File: config.mk
export PLATFORM = asap7
export DESIGN_NAME = qr_buffer_sequencer
export DESIGN_NICKNAME = d
export VERILOG_FILES = /design/src/rtl/qr_ctrl_pkg.sv /design/src/rtl/qr_seq_watchdog.sv /design/src/rtl/qr_buffer_sequencer.sv
export SDC_FILE = /design/constraint.sdc
export NUM_CORES = 1
export LEC_CHECK = 0
export BUFFER_PORTS_ARGS = -buffer_cell BUFx4_ASAP7_75t_R
export CAP_MARGIN = 20
export CORE_AREA = 1 1 7.6 7.8
export CORNER = TC
export CTS_CLUSTER_DIAMETER = 30
export CTS_CLUSTER_SIZE = 40
export DETAILED_ROUTE_END_ITERATION = 16
export DIE_AREA = 0 0 8.6 8.8
export GPL_ROUTABILITY_DRIVEN = 0
export PLACE_DENSITY = 0.65
export SLEW_MARGIN = 20
export SYNTH_ARGS = -nofsm -noshare
export SYNTH_HDL_FRONTEND = slang
export SYNTH_SLANG_ARGS = --single-unit
File: constraint.sdc
# times in ps, capacitances in fF
create_clock -name clk -period 280 [get_ports clk]
set_input_delay 56 -clock clk [delete_from_list [all_inputs] [get_ports clk]]
set_output_delay 56 -clock clk [all_outputs]
set_load 1 [all_outputs]
File: src/rtl/qr_ctrl_pkg.sv
// ---------------------------------------------------------------------------
// qr_ctrl_pkg
// Shared types and helpers for the QR-core buffer controllers.
//   seq_state_t    : sequencer state encoding
//   DEFAULT_N_COLS : default number of matrix columns / column buffers
//   MAX_COLS       : widest one-hot vector the onehot() helper can build
//   onehot()       : idx -> one-hot vector, all-zero when idx is outside [0, n)
// ---------------------------------------------------------------------------
package qr_ctrl_pkg;

    localparam int DEFAULT_N_COLS = 3;
    localparam int MAX_COLS       = 32;

    typedef enum logic [2:0] {
        IDLE,
        LOAD,
        LOAD_GAP,
        READY,
        READ,
        READ_GAP
    } seq_state_t;

    // Callers size-cast the result down to their own column count.
    function automatic logic [MAX_COLS-1:0] onehot(input int idx, input int n);
        logic [MAX_COLS-1:0] v;
        v = '0;
        if (idx >= 0 && idx < n && idx < MAX_COLS) begin
            v = {{(MAX_COLS-1){1'b0}}, 1'b1} << idx;
        end
        return v;
    endfunction

endpackage

File: src/rtl/qr_seq_watchdog.sv
// ---------------------------------------------------------------------------
// qr_seq_watchdog
// Handshake watchdog for QR-core controllers. Counts cycles while enable is
// high; timeout is raised combinationally during the (2^WDOG_W-1)-th
// consecutive enabled cycle, so the controller can abort on that same edge.
// Ports:
//   clk     : clock
//   reset   : synchronous active-high reset
//   enable  : a guarded handshake is in progress this cycle
//   clear   : restart the count (controller is outside a guarded state)
//   timeout : limit reached this cycle
// ---------------------------------------------------------------------------
module qr_seq_watchdog #(
    parameter int WDOG_W = 4
) (
    input  logic clk,
    input  logic reset,
    input  logic enable,
    input  logic clear,
    output logic timeout
);

    // cnt_reg holds the number of enabled cycles already completed, so the
    // current cycle is number cnt_reg+1; the limit is hit when that equals
    // 2^WDOG_W-1.
    localparam logic [WDOG_W-1:0] LAST_CNT = WDOG_W'((2 ** WDOG_W) - 2);

    logic [WDOG_W-1:0] cnt_reg;
    logic [WDOG_W-1:0] cnt_next;

    assign timeout = enable && !clear && (cnt_reg == LAST_CNT);

    always_comb begin
        cnt_next = cnt_reg;
        if (clear) begin
            cnt_next = '0;
        end else if (enable && !timeout) begin
            cnt_next = cnt_reg + WDOG_W'(1);
        end
    end

    always_ff @(posedge clk) begin
        if (reset) begin
            cnt_reg <= '0;
        end else begin
            cnt_reg <= cnt_next;
        end
    end

endmodule

File: src/rtl/qr_buffer_sequencer.sv
// ---------------------------------------------------------------------------
// qr_buffer_sequencer
// Sequences a bank of N_COLS column buffers for the QR core: loads columns
// one after another, serves single-column read requests, tracks consumed
// columns and aborts any buffer handshake that stalls. No matrix data here.
// Ports:
//   clk, reset         : clock, synchronous active-high reset
//   mat_start          : pulse, start loading a new matrix (IDLE only)
//   col_req / col_idx  : QR core column request (level) and column index
//   done_load          : per-buffer load-complete flags
//   done_read_vector   : per-buffer read-complete flags
//   start_write        : one-hot load strobe; also upstream write-select
//   start_read         : one-hot read strobe
//   busy, mat_loaded   : not IDLE / in READY
//   col_grant          : pulse, request accepted (with first start_read)
//   col_done           : pulse, granted column fully read
//   mat_consumed       : pulse, every column read once
//   err                : pulse, watchdog timeout or illegal request
// ---------------------------------------------------------------------------
module qr_buffer_sequencer
    import qr_ctrl_pkg::*;
#(
    parameter int N_COLS = DEFAULT_N_COLS,
    parameter int IDX_W  = $clog2(N_COLS),
    parameter int WDOG_W = 4
) (
    input  logic              clk,
    input  logic              reset,
    input  logic              mat_start,
    input  logic              col_req,
    input  logic [IDX_W-1:0]  col_idx,
    input  logic [N_COLS-1:0] done_load,
    input  logic [N_COLS-1:0] done_read_vector,
    output logic [N_COLS-1:0] start_write,
    output logic [N_COLS-1:0] start_read,
    output logic              busy,
    output logic              mat_loaded,
    output logic              col_grant,
    output logic              col_done,
    output logic              mat_consumed,
    output logic              err
);

    seq_state_t        state_reg, state_next;
    logic [IDX_W-1:0]  wr_idx_reg, wr_idx_next;
    logic [IDX_W-1:0]  rd_idx_reg, rd_idx_next;
    logic [N_COLS-1:0] rd_mask_reg, rd_mask_next;

    logic [N_COLS-1:0] start_write_reg, start_write_next;
    logic [N_COLS-1:0] start_read_reg, start_read_next;
    logic              col_grant_reg, col_grant_next;
    logic              col_done_reg, col_done_next;
    logic              mat_consumed_reg, mat_consumed_next;
    logic              err_reg, err_next;

    // Transition events raised by the next-state logic.
    logic grant_evt, done_evt, err_evt;

    // ---------------------------------------------------------------
    // Per-column decode: done flags only count on the active buffer;
    // request index decoded once for the consumed-column lookup.
    // ---------------------------------------------------------------
    logic [N_COLS-1:0] load_hit;
    logic [N_COLS-1:0] read_hit;
    logic [N_COLS-1:0] req_sel;

    genvar gi;
    generate
        for (gi = 0; gi < N_COLS; gi++) begin : g_col
            assign load_hit[gi] = done_load[gi]        && (wr_idx_reg == IDX_W'(gi));
            assign read_hit[gi] = done_read_vector[gi] && (rd_idx_reg == IDX_W'(gi));
            assign req_sel[gi]  = (col_idx == IDX_W'(gi));
        end
    endgenerate

    logic load_done, read_done, req_in_range, req_legal;

    assign load_done    = |load_hit;
    assign read_done    = |read_hit;
    assign req_in_range = ({1'b0, col_idx} < (IDX_W+1)'(N_COLS));
    // A consumed column cannot be re-read: its buffer FIFO is already drained.
    assign req_legal    = req_in_range && ((rd_mask_reg & req_sel) == '0);

    // ---------------------------------------------------------------
    // Watchdog guards the LOAD and READ handshakes only.
    // ---------------------------------------------------------------
    logic wdog_enable, wdog_timeout;

    assign wdog_enable = (state_reg == LOAD) || (state_reg == READ);

    qr_seq_watchdog #(
        .WDOG_W (WDOG_W)
    ) u_watchdog (
        .clk     (clk),
        .reset   (reset),
        .enable  (wdog_enable),
        .clear   (!wdog_enable),
        .timeout (wdog_timeout)
    );

    // ---------------------------------------------------------------
    // State register (also holds indices, mask and registered outputs)
    // ---------------------------------------------------------------
    always_ff @(posedge clk) begin
        if (reset) begin
            state_reg        <= IDLE;
            wr_idx_reg       <= '0;
            rd_idx_reg       <= '0;
            rd_mask_reg      <= '0;
            start_write_reg  <= '0;
            start_read_reg   <= '0;
            col_grant_reg    <= 1'b0;
            col_done_reg     <= 1'b0;
            mat_consumed_reg <= 1'b0;
            err_reg          <= 1'b0;
        end else begin
            state_reg        <= state_next;
            wr_idx_reg       <= wr_idx_next;
            rd_idx_reg       <= rd_idx_next;
            rd_mask_reg      <= rd_mask_next;
            start_write_reg  <= start_write_next;
            start_read_reg   <= start_read_next;
            col_grant_reg    <= col_grant_next;
            col_done_reg     <= col_done_next;
            mat_consumed_reg <= mat_consumed_next;
            err_reg          <= err_next;
        end
    end

    // ---------------------------------------------------------------
    // Next-state logic. Priority inside a state: watchdog, then the
    // active done flag, then a new request.
    // ---------------------------------------------------------------
    always_comb begin
        state_next   = state_reg;
        wr_idx_next  = wr_idx_reg;
        rd_idx_next  = rd_idx_reg;
        rd_mask_next = rd_mask_reg;
        grant_evt    = 1'b0;
        done_evt     = 1'b0;
        err_evt      = 1'b0;

        case (state_reg)
            IDLE: begin
                if (mat_start) begin
                    state_next  = LOAD;
                    wr_idx_next = '0;
                end
            end
            LOAD: begin
                if (wdog_timeout) begin
                    state_next   = IDLE;
                    rd_mask_next = '0;
                    err_evt      = 1'b1;
                end else if (load_done) begin
                    state_next = LOAD_GAP;
                end
            end
            LOAD_GAP: begin
                // One idle cycle lets the buffer see start_write low and re-arm.
                if (wr_idx_reg == IDX_W'(N_COLS - 1)) begin
                    state_next   = READY;
                    rd_mask_next = '0;
                end else begin
                    state_next  = LOAD;
                    wr_idx_next = wr_idx_reg + IDX_W'(1);
                end
            end
            READY: begin
                if (col_req) begin
                    if (req_legal) begin
                        state_next  = READ;
                        rd_idx_next = col_idx;
                        grant_evt   = 1'b1;
                    end else begin
                        err_evt = 1'b1;
                    end
                end
            end
            READ: begin
                if (wdog_timeout) begin
                    state_next   = IDLE;
                    rd_mask_next = '0;
                    err_evt      = 1'b1;
                end else if (read_done) begin
                    state_next   = READ_GAP;
                    rd_mask_next = rd_mask_reg | read_hit;
                    done_evt     = 1'b1;
                end
            end
            READ_GAP: begin
                // A request still held here is evaluated only once back in READY.
                if (&rd_mask_reg) begin
                    state_next   = IDLE;
                    rd_mask_next = '0;
                end else begin
                    state_next = READY;
                end
            end
            default: begin
                state_next = IDLE;
            end
        endcase
    end

    // ---------------------------------------------------------------
    // Output logic: next values of the registered outputs, so strobes
    // and pulses change on the same edge as the state they belong to.
    // ---------------------------------------------------------------
    always_comb begin
        start_write_next  = '0;
        start_read_next   = '0;
        col_grant_next    = grant_evt;
        col_done_next     = done_evt;
        // Reported alongside the col_done of the last column.
        mat_consumed_next = done_evt && (&rd_mask_next);
        err_next          = err_evt;

        if (state_next == LOAD) begin
            start_write_next = N_COLS'(onehot(int'(wr_idx_next), N_COLS));
        end
        if (state_next == READ) begin
            start_read_next = N_COLS'(onehot(int'(rd_idx_next), N_COLS));
        end
    end

    assign start_write  = start_write_reg;
    assign start_read   = start_read_reg;
    assign busy         = (state_reg != IDLE);
    assign mat_loaded   = (state_reg == READY);
    assign col_grant    = col_grant_reg;
    assign col_done     = col_done_reg;
    assign mat_consumed = mat_consumed_reg;
    assign err          = err_reg;

endmodule

File: asap7_excerpts/config.mk
# Excerpt of asap7/config.mk
# A value set with ?= is a default, which the design's own settings replace.
export DONT_USE_CELLS          = *x1p*_ASAP7* *xp*_ASAP7*
export DONT_USE_CELLS          += SDF* ICG*
export IO_PLACER_H             ?= M4
export IO_PLACER_V             ?= M5
export MIN_ROUTING_LAYER       ?= M2
export MIN_CLK_ROUTING_LAYER   ?= M4
export MAX_ROUTING_LAYER       ?= M7
File: asap7_excerpts/tech.lef
# Excerpt of asap7/lef/asap7_tech_1x_201209.lef
LAYER M1
  TYPE ROUTING ;
  DIRECTION VERTICAL ;
  PITCH 0.036 ;
  WIDTH 0.018 ;
END M1
LAYER M2
  TYPE ROUTING ;
  DIRECTION HORIZONTAL ;
  WIDTH 0.018 ;
  PITCH 0.045 0.036 ;
END M2
LAYER M3
  TYPE ROUTING ;
  DIRECTION VERTICAL ;
  PITCH 0.036 ;
  WIDTH 0.018 ;
END M3
LAYER M4
  TYPE ROUTING ;
  DIRECTION HORIZONTAL ;
  PITCH 0.048 ;
  WIDTH 0.024 ;
END M4
LAYER M5
  TYPE ROUTING ;
  DIRECTION VERTICAL ;
  PITCH 0.048 ;
  WIDTH 0.024 ;
END M5
LAYER M6
  TYPE ROUTING ;
  DIRECTION HORIZONTAL ;
  PITCH 0.064 ;
  WIDTH 0.032 ;
END M6
LAYER M7
  TYPE ROUTING ;
  DIRECTION VERTICAL ;
  PITCH 0.064 ;
  WIDTH 0.032 ;
  TYPE ROUTING ;
  DIRECTION VERTICAL ;
END M7
# Excerpt of asap7/lef/asap7sc7p5t_28_R_1x_220121a.lef
SITE asap7sc7p5t
  CLASS CORE ;
  SIZE 0.054 BY 0.270 ;
END asap7sc7p5t
File: asap7_excerpts/setRC.tcl
# Excerpt of asap7/setRC.tcl
# kohm/um and fF/um, for estimates until the routed wires are extracted.
set_layer_rc -layer M2 -resistance 4.62311E-02 -capacitance 1.84542E-01
set_layer_rc -layer M3 -resistance 3.63251E-02 -capacitance 1.53955E-01
set_layer_rc -layer M4 -resistance 2.03083E-02 -capacitance 1.89434E-01
set_layer_rc -layer M5 -resistance 1.93005E-02 -capacitance 1.71593E-01
set_layer_rc -layer M6 -resistance 1.18619E-02 -capacitance 1.76146E-01
set_layer_rc -layer M7 -resistance 1.25311E-02 -capacitance 1.47030E-01
set_wire_rc -signal -resistance 3.23151E-02 -capacitance 1.73323E-01
set_wire_rc -clock -resistance 5.13971E-02 -capacitance 1.44549E-01
File: asap7_excerpts/cells.lib
/* Excerpt of the cell library that the flow read, with its values unchanged. It holds, for a
   selection of cell families, the type with the most instances after synthesis (run 1). It also
   covers part of the worst setup path after layout (run 1). Some of that path's arcs have their
   delay table, with only the index points near the path's slews and loads. All files have the units
   and conditions of the first. Other cells, attributes and tables are omitted. */
/* asap7/lib/NLDM/asap7sc7p5t_AO_RVT_TT_nldm_211120.lib.gz */
library (asap7sc7p5t_AO_RVT_TT_nldm_211120) {
  delay_model : table_lookup;
  capacitive_load_unit (1,ff);
  leakage_power_unit : "1pW";
  time_unit : "1ps";
  voltage_unit : "1V";
  input_threshold_pct_fall : 50;
  input_threshold_pct_rise : 50;
  nom_temperature : 25;
  nom_voltage : 0.7;
  output_threshold_pct_fall : 50;
  output_threshold_pct_rise : 50;
  slew_lower_threshold_pct_fall : 10;
  slew_lower_threshold_pct_rise : 10;
  slew_upper_threshold_pct_fall : 90;
  slew_upper_threshold_pct_rise : 90;
  operating_conditions (PVT_0P7V_25C) {
    process : 1;
    temperature : 25;
    voltage : 0.7;
  }
  cell (AO21x1_ASAP7_75t_R) {
    area : 0.08748;
    leakage_power () {
      value : 121.333;
    }
    pin (Y) {
      direction : output;
      function : "(A1 * A2) + (B)";
      max_capacitance : 46.08;
    }
    pin (A1) {
      direction : input;
      capacitance : 0.556025;
    }
    pin (A2) {
      direction : input;
      capacitance : 0.57002;
    }
    pin (B) {
      direction : input;
      capacitance : 0.570737;
    }
  }
}
/* asap7/lib/NLDM/asap7sc7p5t_INVBUF_RVT_TT_nldm_220122.lib.gz */
library (asap7sc7p5t_INVBUF_RVT_TT_nldm_211120) {
  lu_table_template (delay_template_7x7_x1) {
    variable_1 : input_net_transition;
    variable_2 : total_output_net_capacitance;
  }
  cell (BUFx3_ASAP7_75t_R) {
    area : 0.08748;
    pin (Y) {
      direction : output;
      function : "A";
      max_capacitance : 92.16;
      timing () {
        related_pin : "A";
        timing_sense : positive_unate;
        timing_type : combinational;
        cell_rise (delay_template_7x7_x1) {
          index_1 ("20, 40, 80");
          index_2 ("1.44, 2.88");
          values ( \
            "20.3993, 22.7706", \
            "25.6271, 28.069", \
            "32.6833, 35.2581" \
          );
        }
      }
    }
    pin (A) {
      direction : input;
      capacitance : 0.62959;
    }
  }
  cell (BUFx4_ASAP7_75t_R) {
    area : 0.10206;
    pin (Y) {
      direction : output;
      function : "A";
      max_capacitance : 184.32;
      timing () {
        related_pin : "A";
        timing_sense : positive_unate;
        timing_type : combinational;
        cell_rise (delay_template_7x7_x1) {
          index_1 ("5, 10, 20");
          index_2 ("2.88, 5.76");
          values ( \
            "23.7587, 27.5835", \
            "25.4088, 29.4016", \
            "28.9771, 32.7854" \
          );
        }
      }
    }
    pin (A) {
      direction : input;
      capacitance : 0.538751;
    }
  }
  cell (INVx1_ASAP7_75t_R) {
    area : 0.04374;
    leakage_power () {
      value : 51.1588;
    }
    pin (Y) {
      direction : output;
      function : "!A";
      max_capacitance : 46.08;
    }
    pin (A) {
      direction : input;
      capacitance : 0.619928;
    }
  }
  cell (INVx4_ASAP7_75t_R) {
    area : 0.08748;
    pin (Y) {
      direction : output;
      function : "!A";
      max_capacitance : 184.32;
      timing () {
        related_pin : "A";
        timing_sense : negative_unate;
        timing_type : combinational;
        cell_rise (delay_template_7x7_x1) {
          index_1 ("20, 40");
          index_2 ("2.88, 5.76, 11.52");
          values ( \
            "11.1416, 14.9496, 20.9625", \
            "14.9641, 20.2065, 28.0286" \
          );
        }
      }
    }
    pin (A) {
      direction : input;
      capacitance : 2.33645;
    }
  }
}
/* asap7/lib/NLDM/asap7sc7p5t_SEQ_RVT_TT_nldm_220123.lib */
library (asap7sc7p5t_SEQ_RVT_TT_nldm_220123) {
  lu_table_template (delay_template_7x7) {
    variable_1 : input_net_transition;
    variable_2 : total_output_net_capacitance;
  }
  cell (DFFHQNx1_ASAP7_75t_R) {
    area : 0.2916;
    leakage_power () {
      value : 229.737;
    }
    pin (QN) {
      direction : output;
      function : "IQN";
      max_capacitance : 46.08;
    }
    pin (CLK) {
      direction : input;
      capacitance : 0.474736;
    }
    pin (D) {
      direction : input;
      capacitance : 0.558822;
    }
    ff (IQN,IQNN) {
      clocked_on : "CLK";
      next_state : "!D";
    }
  }
  cell (DFFHQNx2_ASAP7_75t_R) {
    area : 0.30618;
    pin (QN) {
      direction : output;
      function : "IQN";
      max_capacitance : 92.16;
      timing () {
        related_pin : "CLK";
        timing_sense : non_unate;
        timing_type : rising_edge;
        cell_fall (delay_template_7x7) {
          index_1 ("20, 40, 80");
          index_2 ("2.88, 5.76, 11.52");
          values ( \
            "68.0518, 77.445, 91.1746", \
            "73.7106, 83.1076, 96.8401", \
            "81.5261, 90.9239, 104.661" \
          );
        }
      }
    }
    pin (CLK) {
      direction : input;
      capacitance : 0.474859;
    }
    pin (D) {
      direction : input;
      capacitance : 0.559029;
    }
    ff (IQN,IQNN) {
      clocked_on : "CLK";
      next_state : "!D";
    }
  }
}
/* asap7/lib/NLDM/asap7sc7p5t_SIMPLE_RVT_TT_nldm_211120.lib.gz */
library (asap7sc7p5t_SIMPLE_RVT_TT_nldm_211120) {
  lu_table_template (delay_template_7x7_x1) {
    variable_1 : input_net_transition;
    variable_2 : total_output_net_capacitance;
  }
  cell (AND3x1_ASAP7_75t_R) {
    area : 0.08748;
    leakage_power () {
      value : 100.76;
    }
    pin (Y) {
      direction : output;
      function : "(A * B * C)";
      max_capacitance : 46.08;
      timing () {
        related_pin : "C";
        timing_sense : positive_unate;
        timing_type : combinational;
        cell_rise (delay_template_7x7_x1) {
          index_1 ("10, 20");
          index_2 ("1.44, 2.88");
          values ( \
            "28.0267, 34.4878", \
            "29.7683, 36.2138" \
          );
        }
      }
    }
    pin (A) {
      direction : input;
      capacitance : 0.589755;
    }
    pin (B) {
      direction : input;
      capacitance : 0.553015;
    }
    pin (C) {
      direction : input;
      capacitance : 0.55229;
    }
  }
}
Cells and area after synthesis (run 1), for the excerpt's cell types
cells by type
  library cell                   count  area (um^2)
  INVx1                          29     1.268
  DFFHQNx1                       24     6.998
  AND3x1                         15     1.312
  AO21x1                         9      0.787
  BUFx3                          2      0.175
  INVx4                          1      0.087
  types not in the excerpt (29)  72     7.975
  total                          152    18.604

Worst setup path after layout (run 1), arc by arc
With extracted wires. A load is pins plus wire; the timer also models wire resistance, so a delay can differ from the table's value at that load.

start of the path
  kind = reg-to-output
  clock arrival at the launching flip-flop = 47.5 ps

arcs
  library cell  timing arc  edge in and out  wire delay to the input (ps)  input slew (ps)  fanout  load (fF)  cell delay (ps)  arrival at the output (ps)
  DFFHQNx2      CLK to QN   rise to fall     0.0                           37.8             2       3.46       74.8             122.3
  INVx4         A to Y      fall to rise     0.6                           33.1             4       2.88       13.6             136.5
  AND3x1        C to Y      rise to rise     0.1                           15.2             3       2.46       33.4             169.9
  BUFx3         A to Y      rise to rise     0.2                           28.7             2       1.26       22.4             192.5
  BUFx4         A to Y      rise to rise     0.1                           8.8              1       1.28       22.8             215.3

at the end point
  arrival = 215.5 ps
  data required time = 224.0 ps
  slack = 8.5 ps

==> results of run 1 <==
==> worst paths after layout <==
check	end	slack [ps]
worst max-delay path	mat_loaded	9
worst min register to register	rd_mask_reg[0]	61
worst max register to register	start_write[0]	9
worst min-delay path	wr_idx_reg[0]	26
==> through the flow <==
stage / utilization (%) / hold slack [ps] / std cells / setup slack, ps / cell area [um2]
2_1_floorplan: - / 58.3 / 152 / 11.3 / 18.6
3_3_place_gp: 54.2 / 60.9 / 231 / 11.5 / 22.9
3_5_place_dp: 54.2 / 62.3 / 231 / 8.04 / 22.9
4_1_cts: 55.3 / 24.9 / 237 / 0.0996 / 23.4
5_1_grt: 55.5 / 23.7 / 238 / 1.27 / 23.5
6_report: 55.5 / 25.5 / 238 / 8.52 / 23.5
==> cell usage in the layout, fill, tap and decap left out, types with 2 or more instances in the layout <==
cell type | synthesis | layout
AOI21x1 | 5 | 5
AOI22x1 | 2 | 2
OR3x1 | 3 | 3
AO32x1 | 2 | 2
DFFHQNx1 | 24 | 23
BUFx2 | 0 | 3
AND3x1 | 15 | 15
BUFx4 | 0 | 23
AO21x1 | 9 | 9
NAND2x1 | 7 | 7
AND3x2 | 3 | 3
OR2x2 | 3 | 3
XOR2x2 | 2 | 2
OA21x2 | 5 | 5
AND2x2 | 10 | 10
OR4x1 | 3 | 3
NOR2x1 | 5 | 5
BUFx3 | 2 | 16
OA211x2 | 4 | 4
INVx1 | 29 | 29
AND4x2 | 2 | 2
==> layout make-up <==
class	count	share of cell area (%)
clock buffers	3	0.930
inverters	31	6.01
multi-input cells	93	41.4
flip-flops and latches	24	29.8
well taps	48	5.95
repair buffers	39	15.9
==> cells in the mapped netlist, drive strengths merged, types with 3 or more instances <==
cell type	count
DFFHQN	24
AND4	3
OR4	4
OA21	5
NAND2	7
OA211	4
AO21	10
OR3	3
AOI21	5
AND3	18
BUF	4
OR2	3
INV	31
AND2	11
NOR2	5
==> repair_timing <==
action / 4_1_cts / 5_1_grt
setup buffers: 3 / 1
endpoints found under the hold margin: 0 / 0
cloned: 0 / 0
resized for setup: 1 / 0
setup endpoints to repair: 1 / 1
==> kinds of logic (layout without fill, tap and decap cells) <==
logic type,Yosys count,count (layout)
AO/OA/AOI/OAI,34,34
XOR/XNOR,3,3
buffers and inverters,35,73
flip-flops,24,24
AND/OR/NAND/NOR,56,56
==> worst max-delay path: stages, from the launching register on <==
cell,delay (ps)
DFFHQNx2,75
INVx4,14
AND3x1,33
BUFx3,22
BUFx4,23
==> power breakdown <==
| group | switching, mW | leakage (nW) | internal [mW] |
|---|---|---|---|
| sequential | 0.00113 | 5.33 | 0.103 |
| clock | 0.0281 | 0.205 | 0.0113 |
| combinational | 0.0148 | 18.3 | 0.0183 |
| total | 0.0440 | 23.8 | 0.133 |
==> routing by layer <==
| metal | up-vias | routed length, um | track usage (%) |
|---|---|---|---|
| M3 | 71 | 180 | 13.9 |
| M5 | 0 | 14 | 2.41 |
| M1 | 587 | - | - |
| M7 | - | 0 | 0 |
| M4 | 21 | 19 | 1.23 |
| M2 | 715 | 126 | 11.5 |
| M6 | 0 | 0 | 0 |
==> results.md, run 1 <==
- H-tree Lvls: 1
- Routed Wire Length: between 300 and 400 um
- Synth top area share: a little under two fifths
- Nets: ~200
- Crit end category: primary output
- Hold Path Depth: 2
- Worst Path Required: 224 ps
- Ranking of synthesized cells by area: DFFHQNx1 38%, AND3x1 7.1%, INVx1 6.8%
- Wire per inst: ~1.4 um
- Skew-Pair Late Insertion Delay: around 48 ps
- Grt ovf: 0
- Rows: 24
- ANT cells: 0
- Max Clock Skew: 4.35 ps
- Die area: approximately 76 um2
- Io pins: 24
- Cts bufs inserted: 3
- Hold Crit Class: input pin to flop
- Cells after Synth: 152
- Max-slew violation count: 0
- Area fraction in compound gates after synthesis: about 21%
- Worst reg2reg startpoint: state_reg[0]
- Largest family of logic cells by synthesized area: simple AND/OR/NAND/NOR gates
- DRC viols: 0
- Maximum VDD drop: 1510 uV
- Worst-margin pin slew: between 50 and 60 ps
- TritonRoute pass-1 iters: 2
- Ys Warns: 1
- Vias: between 1000 and 1500
- DPL Wire Length: 291 um
- Ys async rst share: 0%
- Largest net degree at the start of global routing: 13
- CTS clk-pin slew, worst paths: ~38 ps
- Sequential share of the synthesized area: between 30% and 40%
- CP arrival: between 200 and 250 ps
- Post-synthesis simple-gate area fraction: between 20 and 30%
- Max transition margin: 82.2%
- Yosys cell types: 35
- Multi-input gate area: just under 10 um2
- Clock Sinks: 24
- Number of port buffers: 23
- Fin crit share: a little over nine tenths
- Max_cap viols: 0
- CTS Buffer Depth: 2
- Die W: between 8 and 9 um
- Hold Crit Start: reset
- FF-to-FF path depth: 7
- Unrepaired setup endpoints after global routing: no
- Setup violators final: 0
- Max Clk Rate: 3680 MHz
- Synth Flop Type: DFFHQNx1
- PwrDens: about 7500 nW/um2
- # fillers: 232
- Core area: roughly 42 um2
- Crit Path Class: flop to primary output
- Largest area contributor in the netlist: DFFHQNx1
- CP Launch Type: flop
- Avg Synthesized Cell Area: ~0.12 um2
- Layout area overhead: 26.4%
- GRT Total Usage: under 10%
- Fin. Hold Viols: 0
- Sequential cell area: about 7 um2
- Vert. Die Dim: 8.80 um
- Status: finished, final reports clean
- CTS Hold Bufs: 0
- Post-Syn Nets: around 160
- Share of cells above drive strength 1: between 40% and 50%
- CTS tree: built
- Final antenna-violating net count: 0
- Initial core utilization: 43.9%
- Setup TNS: 0 ps
- Vias in the first global route: ~1400
- DR vias/cell: 5.86
- Xor and xnor fraction of the mapped netlist area: approximately 2.6%
- Yosys reg bits: 24
- Largest register FFs: 4
- Leakage power: between 20 and 25 nW
- Post-route minimum period: 271 ps
- Tot Pwr: roughly 0.18 mW
- First DRT Iteration DRCs: 19
- Global-route wire length before repair: a little under 600 um
- Post-synthesis adder-cell area fraction: 0%
- Critical path startpoint: state_reg[1]
- Mapped Area: about 19 um2
- Worst-path fanout max: 4
- Root buf cell: BUFx2
No activity file was read; power rests on OpenSTA's default activity.
==> run 2: changes to the inputs <==
--- a/config.mk
+++ b/config.mk
@@ -5,16 +5,16 @@
 export SDC_FILE = /design/constraint.sdc
 export NUM_CORES = 1
 export LEC_CHECK = 0
+export ABC_AREA = 1
 export BUFFER_PORTS_ARGS = -buffer_cell BUFx4_ASAP7_75t_R
 export CAP_MARGIN = 20
-export CORE_AREA = 1 1 7.6 7.8
+export CORE_AREA = 1 1 7.8 8
 export CORNER = TC
 export CTS_CLUSTER_DIAMETER = 30
 export CTS_CLUSTER_SIZE = 40
 export DETAILED_ROUTE_END_ITERATION = 16
-export DIE_AREA = 0 0 8.6 8.8
+export DIE_AREA = 0 0 8.8 9
 export GPL_ROUTABILITY_DRIVEN = 0
-export PLACE_DENSITY = 0.65
 export SLEW_MARGIN = 20
 export SYNTH_ARGS = -nofsm -noshare
 export SYNTH_HDL_FRONTEND = slang
==> results.md, run 2 <==
- Status: finished, final reports clean
- Clock Sinks: 24 (unchanged)
- Cts bufs inserted: 3 (unchanged)
- Max Clock Skew: 4.64 ps (+0.293 ps)
- Die area: 79.2 um2 (+4.7%)
- Worst-path cell chain: INVx2 > AND3x4 > BUFx4
- Fin. Hold Viols: 0 (unchanged)
- DPL Wire Length: 270 um (-7.2%)
- Cells after Synth: 158 (+3.9%)
- Crit end category: primary output
- Worst Path Required: 224 ps (about the same)
- DR vias/cell: 5.17 (-12%)
- CTS Hold Bufs: 0 (unchanged)
- Wire per inst: 1.31 um (-8.1%)
- TritonRoute pass-1 iters: 3 (+1)
- Largest area contributor in the netlist: DFFHQNx1
- Synth top area share: 35.7% (-2.0 points)
- Routed Wire Length: 311 um (-8.5%)
- H-tree Lvls: 1 (unchanged)
- Hold Crit Class: input pin to flop
- Sequential share of the synthesized area: 35.7% (-2.0 points)
- Global-route wire length before repair: 522 um (-11%)
- Maximum VDD drop: 1660 uV (+10%)
- Worst-path fanout max: 3 (-1)
- Ys async rst share: 0% (unchanged)
- Delay-heaviest family, CP: flip-flops
- Yosys reg bits: 24 (unchanged)
- Initial core utilization: 43.1% (-0.87 points)
- Root buf cell: BUFx2
- Most common cell in the netlist: INVx1
- Setup Slack @ Placement: 11.7 ps (+3.67 ps)
- CP arrival: 206 ps (-9 ps)
- CTS clk-pin slew, worst paths: 41 ps (+3 ps)
- Ranking of synthesized cells by area: DFFHQNx1 36%, NOR2x1 9.4%, NAND2x1 7.6%
- Layout area overhead: 22.4%
- Crit Path Class: flop to primary output
- Leakage power: 22.4 nW (-6.1%)
- Synth cell count leaders: 26 x INVx1, 24 x DFFHQNx1, 21 x NOR2x1
- GRT Total Usage: 5.24% (-0.81 points)
- Io pins: 24 (unchanged)
- First DRT Iteration DRCs: 3 (-16)
- Vert. Die Dim: 9 um (+2.3%)
- Max transition margin: 84.0% (+1.8 points)
- Skew-Pair Late Insertion Delay: 50 ps (+2 ps)
- Max_cap viols: 0 (unchanged)
- Grt ovf: 0 (unchanged)
- CP peak stage delay: 72 ps (-2 ps)
- Ys Warns: 1 (unchanged)
- Mapped Area: 19.6 um2 (+5.5%)
- Rows: 25 (+4.2%)
- Most frequent cells in the layout: 26 x INVx1, 23 x DFFHQNx1, 23 x BUFx4, 21 x NOR2x1, 17 x NAND2x1
- Final antenna-violating net count: 0 (unchanged)
- Die W: 8.80 um (+2.3%)
- Post-Syn Nets: 170 (+3.7%)
- Setup ws final: 17.8 ps (+9.30 ps)
- Max-slew violation count: 0 (unchanged)
- Avg Synthesized Cell Area: 0.124 um2 (+1.5%)
- Vias: 1226 (-12%)
- Largest register FFs: 4 (unchanged)
- Yosys cell types: 27 (-23%)
- Buffers & Inverters on Critical Path: 2 (-1)
- Setup violators final: 0 (unchanged)
- Unrepaired setup endpoints after global routing: no
- PwrDens: 7800 nW/um2 (+3.8%)
- Worst-margin pin slew: 51.1 ps (-5.80 ps)
- Nets: 200 (-2.0%)
- Fin crit share: 93.6% (-3.3 points)
- Post-route minimum period: 262 ps (-9.30 ps)
- Setup TNS: 0 ps (unchanged)
- Synth Flop Type: DFFHQNx1
- Share of cells above drive strength 1: 35.3% (-6.8 points)
- Vias in the first global route: 1230 (-9.9%)
- Number of port buffers: 23 (unchanged)
- # fillers: 275 (+19%)
- ANT cells: 0 (unchanged)
- CP Launch Type: flop
- Most common cell after layout, fill and taps aside: INVx1
- Largest net degree at the start of global routing: 14 (+1)
- Core area: 45.6 um2 (+7.6%)
- Max Clk Rate: 3810 MHz (+3.5%)
- CTS Buffer Depth: 2 (unchanged)
- Crit-path slowest cell: DFFHQNx1
- CTS tree: built
- DRC viols: 0 (unchanged)
-- run 2: changes by cell type after synthesis, sizes merged, moves of 3 or more --
cell   previous run  this run
NAND3             0         6
BUF               4         1
OAI21             1         5
AO21             10         2
NAND2             7        19
OR4               4         0
OA211             4         0
AND3             18        10
NOR2              5        24
OA21              5         8
AND4              3         0
NOR3              1         5
-- run 2: logic make-up (layout without fill, tap and decap cells) --
family / Yosys count / after routing / synth area share, %
and+or+nand+nor: 76 / 76 / 41.2
buffers and inverters: 33 / 62 / 8.40
AOI/OAI and AO/OA: 24 / 24 / 14.0
DFF: 24 / 24 / 35.7
xor gates and xnor gates: 1 / 1 / 0.817
-- run 2: final cells by class --
class	count	area, um2	share of cell area [%]
timing repair buffer	26	2.67	11.1
inverter	32	1.56	6.50
sequential	24	7.01	29.2
tap	50	1.46	6.07
clock buffer	4	0.335	1.40
multi-input combinational	101	11.0	45.7
-- run 2: final timing paths --
kind | startpoint | to | slack [ps] | cells past startpoint
worst max-delay path | state_reg[0] | mat_loaded | 18 | 3
worst min-delay path | reset | rd_idx_reg[0] | 26 | 2
worst max register to register | state_reg[0] | start_read[0] | 21 | 8
worst min register to register | u_watchdog.cnt_reg[0] | u_watchdog.cnt_reg[0] | 64 | 1
-- run 2: per-layer routing --
metal / routed length [um] / GRT usage [%] / part of all wire [%]
M7: 0 / 0 / 0
M6: 0 / 0 / 0
M5: 12 / 1.86 / 3.9
M4: 11 / 1.67 / 3.5
M3: 160 / 11.3 / 51
M2: 127 / 10.5 / 41
-- run 2: power breakdown --
group / switching (mW) / total, mW / leakage (nW) / internal [mW]
logic: 0.0186 / 0.0337 / 16.7 / 0.0150
clock network: 0.0306 / 0.0482 / 0.341 / 0.0176
registers: 0.00193 / 0.106 / 5.33 / 0.104
-- run 2: timing repair --
action | 4_1_cts | 5_1_grt
hold endpoints to repair | 0 | 0
setup buffers | 0 | 1
gates resized for setup | 1 | 0
endpoints found under the setup margin | 1 | 1
-- run 2: worst register-to-register path, stage by stage, from the launching register on --
cell and delay (ps):
DFFHQNx1 72, INVx2 24, AND3x4 34, AND2x4 23
NAND2x1 17, NAND2x1 16, OA21x2 32, INVx1 16
NOR3x1 12
-- run 2: metrics by stage --
stage          std cells  utilization (%)  hold slack [ps]  area [um2]  power [mW]
4_1_cts              236             52.4             25.8        23.9       0.189
3_5_place_dp         232             51.6             66.2        23.5       0.144
5_1_grt              237             52.7             24.9        24.0       0.192
3_3_place_gp         232             51.6             64.7        23.5       0.144
2_1_floorplan        158                -             62.8        19.6       0.134
6_report             237             52.7             26.1        24.0       0.187
==> run 3: changes to the inputs <==
--- a/config.mk
+++ b/config.mk
@@ -6,7 +6,6 @@
 export NUM_CORES = 1
 export LEC_CHECK = 0
 export ABC_AREA = 1
-export BUFFER_PORTS_ARGS = -buffer_cell BUFx4_ASAP7_75t_R
 export CAP_MARGIN = 20
 export CORE_AREA = 1 1 7.8 8
 export CORNER = TC
@@ -14,6 +13,7 @@
 export CTS_CLUSTER_SIZE = 40
 export DETAILED_ROUTE_END_ITERATION = 16
 export DIE_AREA = 0 0 8.8 9
+export DONT_BUFFER_PORTS = 1
 export GPL_ROUTABILITY_DRIVEN = 0
 export SLEW_MARGIN = 20
 export SYNTH_ARGS = -nofsm -noshare
==> results.md, run 3 (synthesis results as in run 2) <==
- Vias: 1172 (-4.4%)
- ANT cells: 0 (unchanged)
- Share of cells above drive strength 1: 25.6% (-9.7 points)
- PwrDens: 8220 nW/um2 (+5.3%)
- Post-route design area: 21.5 um2 (-10%)
- GRT Total Usage: 5.10% (-0.14 points)
- Vert. Die Dim: 9 um (unchanged)
- Crit end category: flop
- CP Launch Type: flop
- Grt ovf: 0 (unchanged)
- CP peak stage delay: 86 ps (+14 ps)
- Io pins: 24 (unchanged)
- Max_cap viols: 0 (unchanged)
- Worst-margin pin slew: 68.4 ps (+17.3 ps)
- Reg-to-reg endpoint: start_write[2]
- Hold Crit Class: input pin to flop
- TritonRoute pass-1 iters: 2 (-1)
- Die area: 79.2 um2 (unchanged)
- Vias in the first global route: 1201 (-2.4%)
- Crit Path Class: flop to flop
- Routed Wire Length: 305 um (-1.9%)
- Max Clock Skew: 4.60 ps (-0.0475 ps)
- Unrepaired setup endpoints after global routing: no
- Status: finished, final reports clean
- Leakage power: 18.0 nW (-20%)
- Final antenna-violating net count: 0 (unchanged)
- Core area: 45.6 um2 (unchanged)
- First DRT Iteration DRCs: 10 (+7)
- DPL Wire Length: 253 um (-6.2%)
- Root buf cell: BUFx2
- Skew-Pair Late Insertion Delay: 50 ps (about the same)
- Maximum VDD drop: 1730 uV (+4.2%)
- DRC viols: 0 (unchanged)
- Worst Path Required: 320 ps (+96 ps)
- Rows: 25 (unchanged)
- CP arrival: 306 ps (+100 ps)
- Cts bufs inserted: 3 (unchanged)
- Most frequent cells in the layout: 26 x INVx1, 24 x DFFHQNx1, 21 x NOR2x1, 17 x NAND2x1
- Worst-path fanout max: 5 (+2)
- Fin. Hold Viols: 0 (unchanged)
- Nets: 177 (-12%)
- DP Area: 21.2 um2 (-10%)
- Worst reg2reg startpoint: state_reg[2]
- Die W: 8.80 um (unchanged)
- Reg2Reg Setup Slack: 14 ps (-8 ps)
- Postcts setup bufs: 0 (unchanged)
- Max-slew violation count: 0 (unchanged)
- CTS tree: built
- Worst Hold Endpoint: u_watchdog.cnt_reg[0]
- Worst-path cell chain: NOR3x2 > NAND2x2 > INVx1 > AOI21x1 > NAND2x1 > NOR2x1 > AND3x2
- Largest net degree at the start of global routing: 15 (+1)
- CTS clk-pin slew, worst paths: 43 ps (+2 ps)
- Wire per inst: 1.43 um (+8.6%)
- Setup TNS: 0 ps (unchanged)
- Crit-path slowest cell: DFFHQNx1
- Number of port buffers: 0 (-100%)
- Post-route minimum period: 266 ps (+4.25 ps)
- Max transition margin: 78.6% (-5.4 points)
- Hold Path Depth: 2 (unchanged)
- Largest register FFs: 4 (unchanged)
- CTS Buffer Depth: 2 (unchanged)
- Hold Crit Start: reset
- FF-to-FF path depth: 7 (-1)
- DR vias/cell: 5.48 (+5.9%)
- Clock Sinks: 24 (unchanged)
- Setup violators final: 0 (unchanged)
- Max Clk Rate: 3750 MHz (-1.6%)
- Fin crit share: 95.2% (+1.5 points)
- Layout area overhead: 9.73%
- Initial core utilization: 43.1% (unchanged)
- Most common cell after layout, fill and taps aside: INVx1
- Global-route wire length before repair: 513 um (-1.7%)
- H-tree Lvls: 1 (unchanged)
-- run 3: cell types whose count changed in the layout (fill, tap and decap cells not counted) --
cell | previous run | this run
BUFx2 | 3 | 4
BUFx4 | 23 | 0
BUFx4f | 1 | 0
BUFx6f | 1 | 0
DFFHQNx1 | 23 | 24
DFFHQNx2 | 1 | 0
INVx3 | 0 | 1
-- run 3: power breakdown --
group / switching (mW) / internal (mW)
sequential: 0.00204 / 0.104
clock: 0.0319 / 0.0127
combinational: 0.0170 / 0.00974
total: 0.0510 / 0.126
-- run 3: metrics by stage --
step / power, mW / instances / utilization [%] / worst slack (ps) / hold slack, ps
after floorplan: 0.134 / 158 / - / 21.0 / 62.8
after global placement: 0.136 / 209 / 46.5 / 18.7 / 54.5
after detailed placement: 0.137 / 209 / 46.5 / 14.4 / 54.4
after CTS: 0.178 / 214 / 47.3 / 12.7 / 15.4
after global routing: 0.182 / 214 / 47.3 / 3.55 / 13.9
final: 0.177 / 214 / 47.3 / 13.6 / 16.3
-- run 3: layer usage --
metal / up-vias / wire length [um] / track usage, %
M1: 501 / - / -
M7: - / 0 / 0
M4: 19 / 22 / 2.03
M5: 0 / 15 / 1.69
M6: 0 / 0 / 0
M2: 608 / 119 / 10.6
M3: 44 / 148 / 10.4
-- run 3: critical path, delay by kind of cell, from the launching register on --
kind | cells | cell delay [ps]
buf+inv | 1 | 18
flops | 1 | 86
simple gates | 5 | 126
compound gates | 1 | 25
-- run 3: what timing repair did --
item / in CTS / in global routing
hold endpoints to repair: 5 / 0
resized for setup: 0 / 0
hold buffers: 1 / 0
-- run 3: worst max-delay path by stage --
stage | start | end | slack (ps) | cells past startpoint
6_report | state_reg[2] | start_write[2] | 14 | 7
5_1_grt | state_reg[2] | start_write[2] | 4 | 7
3_5_place_dp | state_reg[2] | start_write[2] | 14 | 7
4_1_cts | state_reg[2] | start_write[2] | 13 | 7
2_1_floorplan | state_reg[2] | start_write[1] | 21 | 8
3_3_place_gp | state_reg[2] | start_write[1] | 19 | 7
-- run 3: area by class of cell --
type | instances | area, um2
Clock inverter | 1 | 0.0729
Timing Repair Buffer | 3 | 0.248
Inverter | 32 | 1.56
Fill cell | 259 | 24.0
Tap cell | 50 | 1.46
Multi-Input combinational cell | 101 | 11.0
Sequential cell | 24 | 7.00
Clock buffer | 3 | 0.219
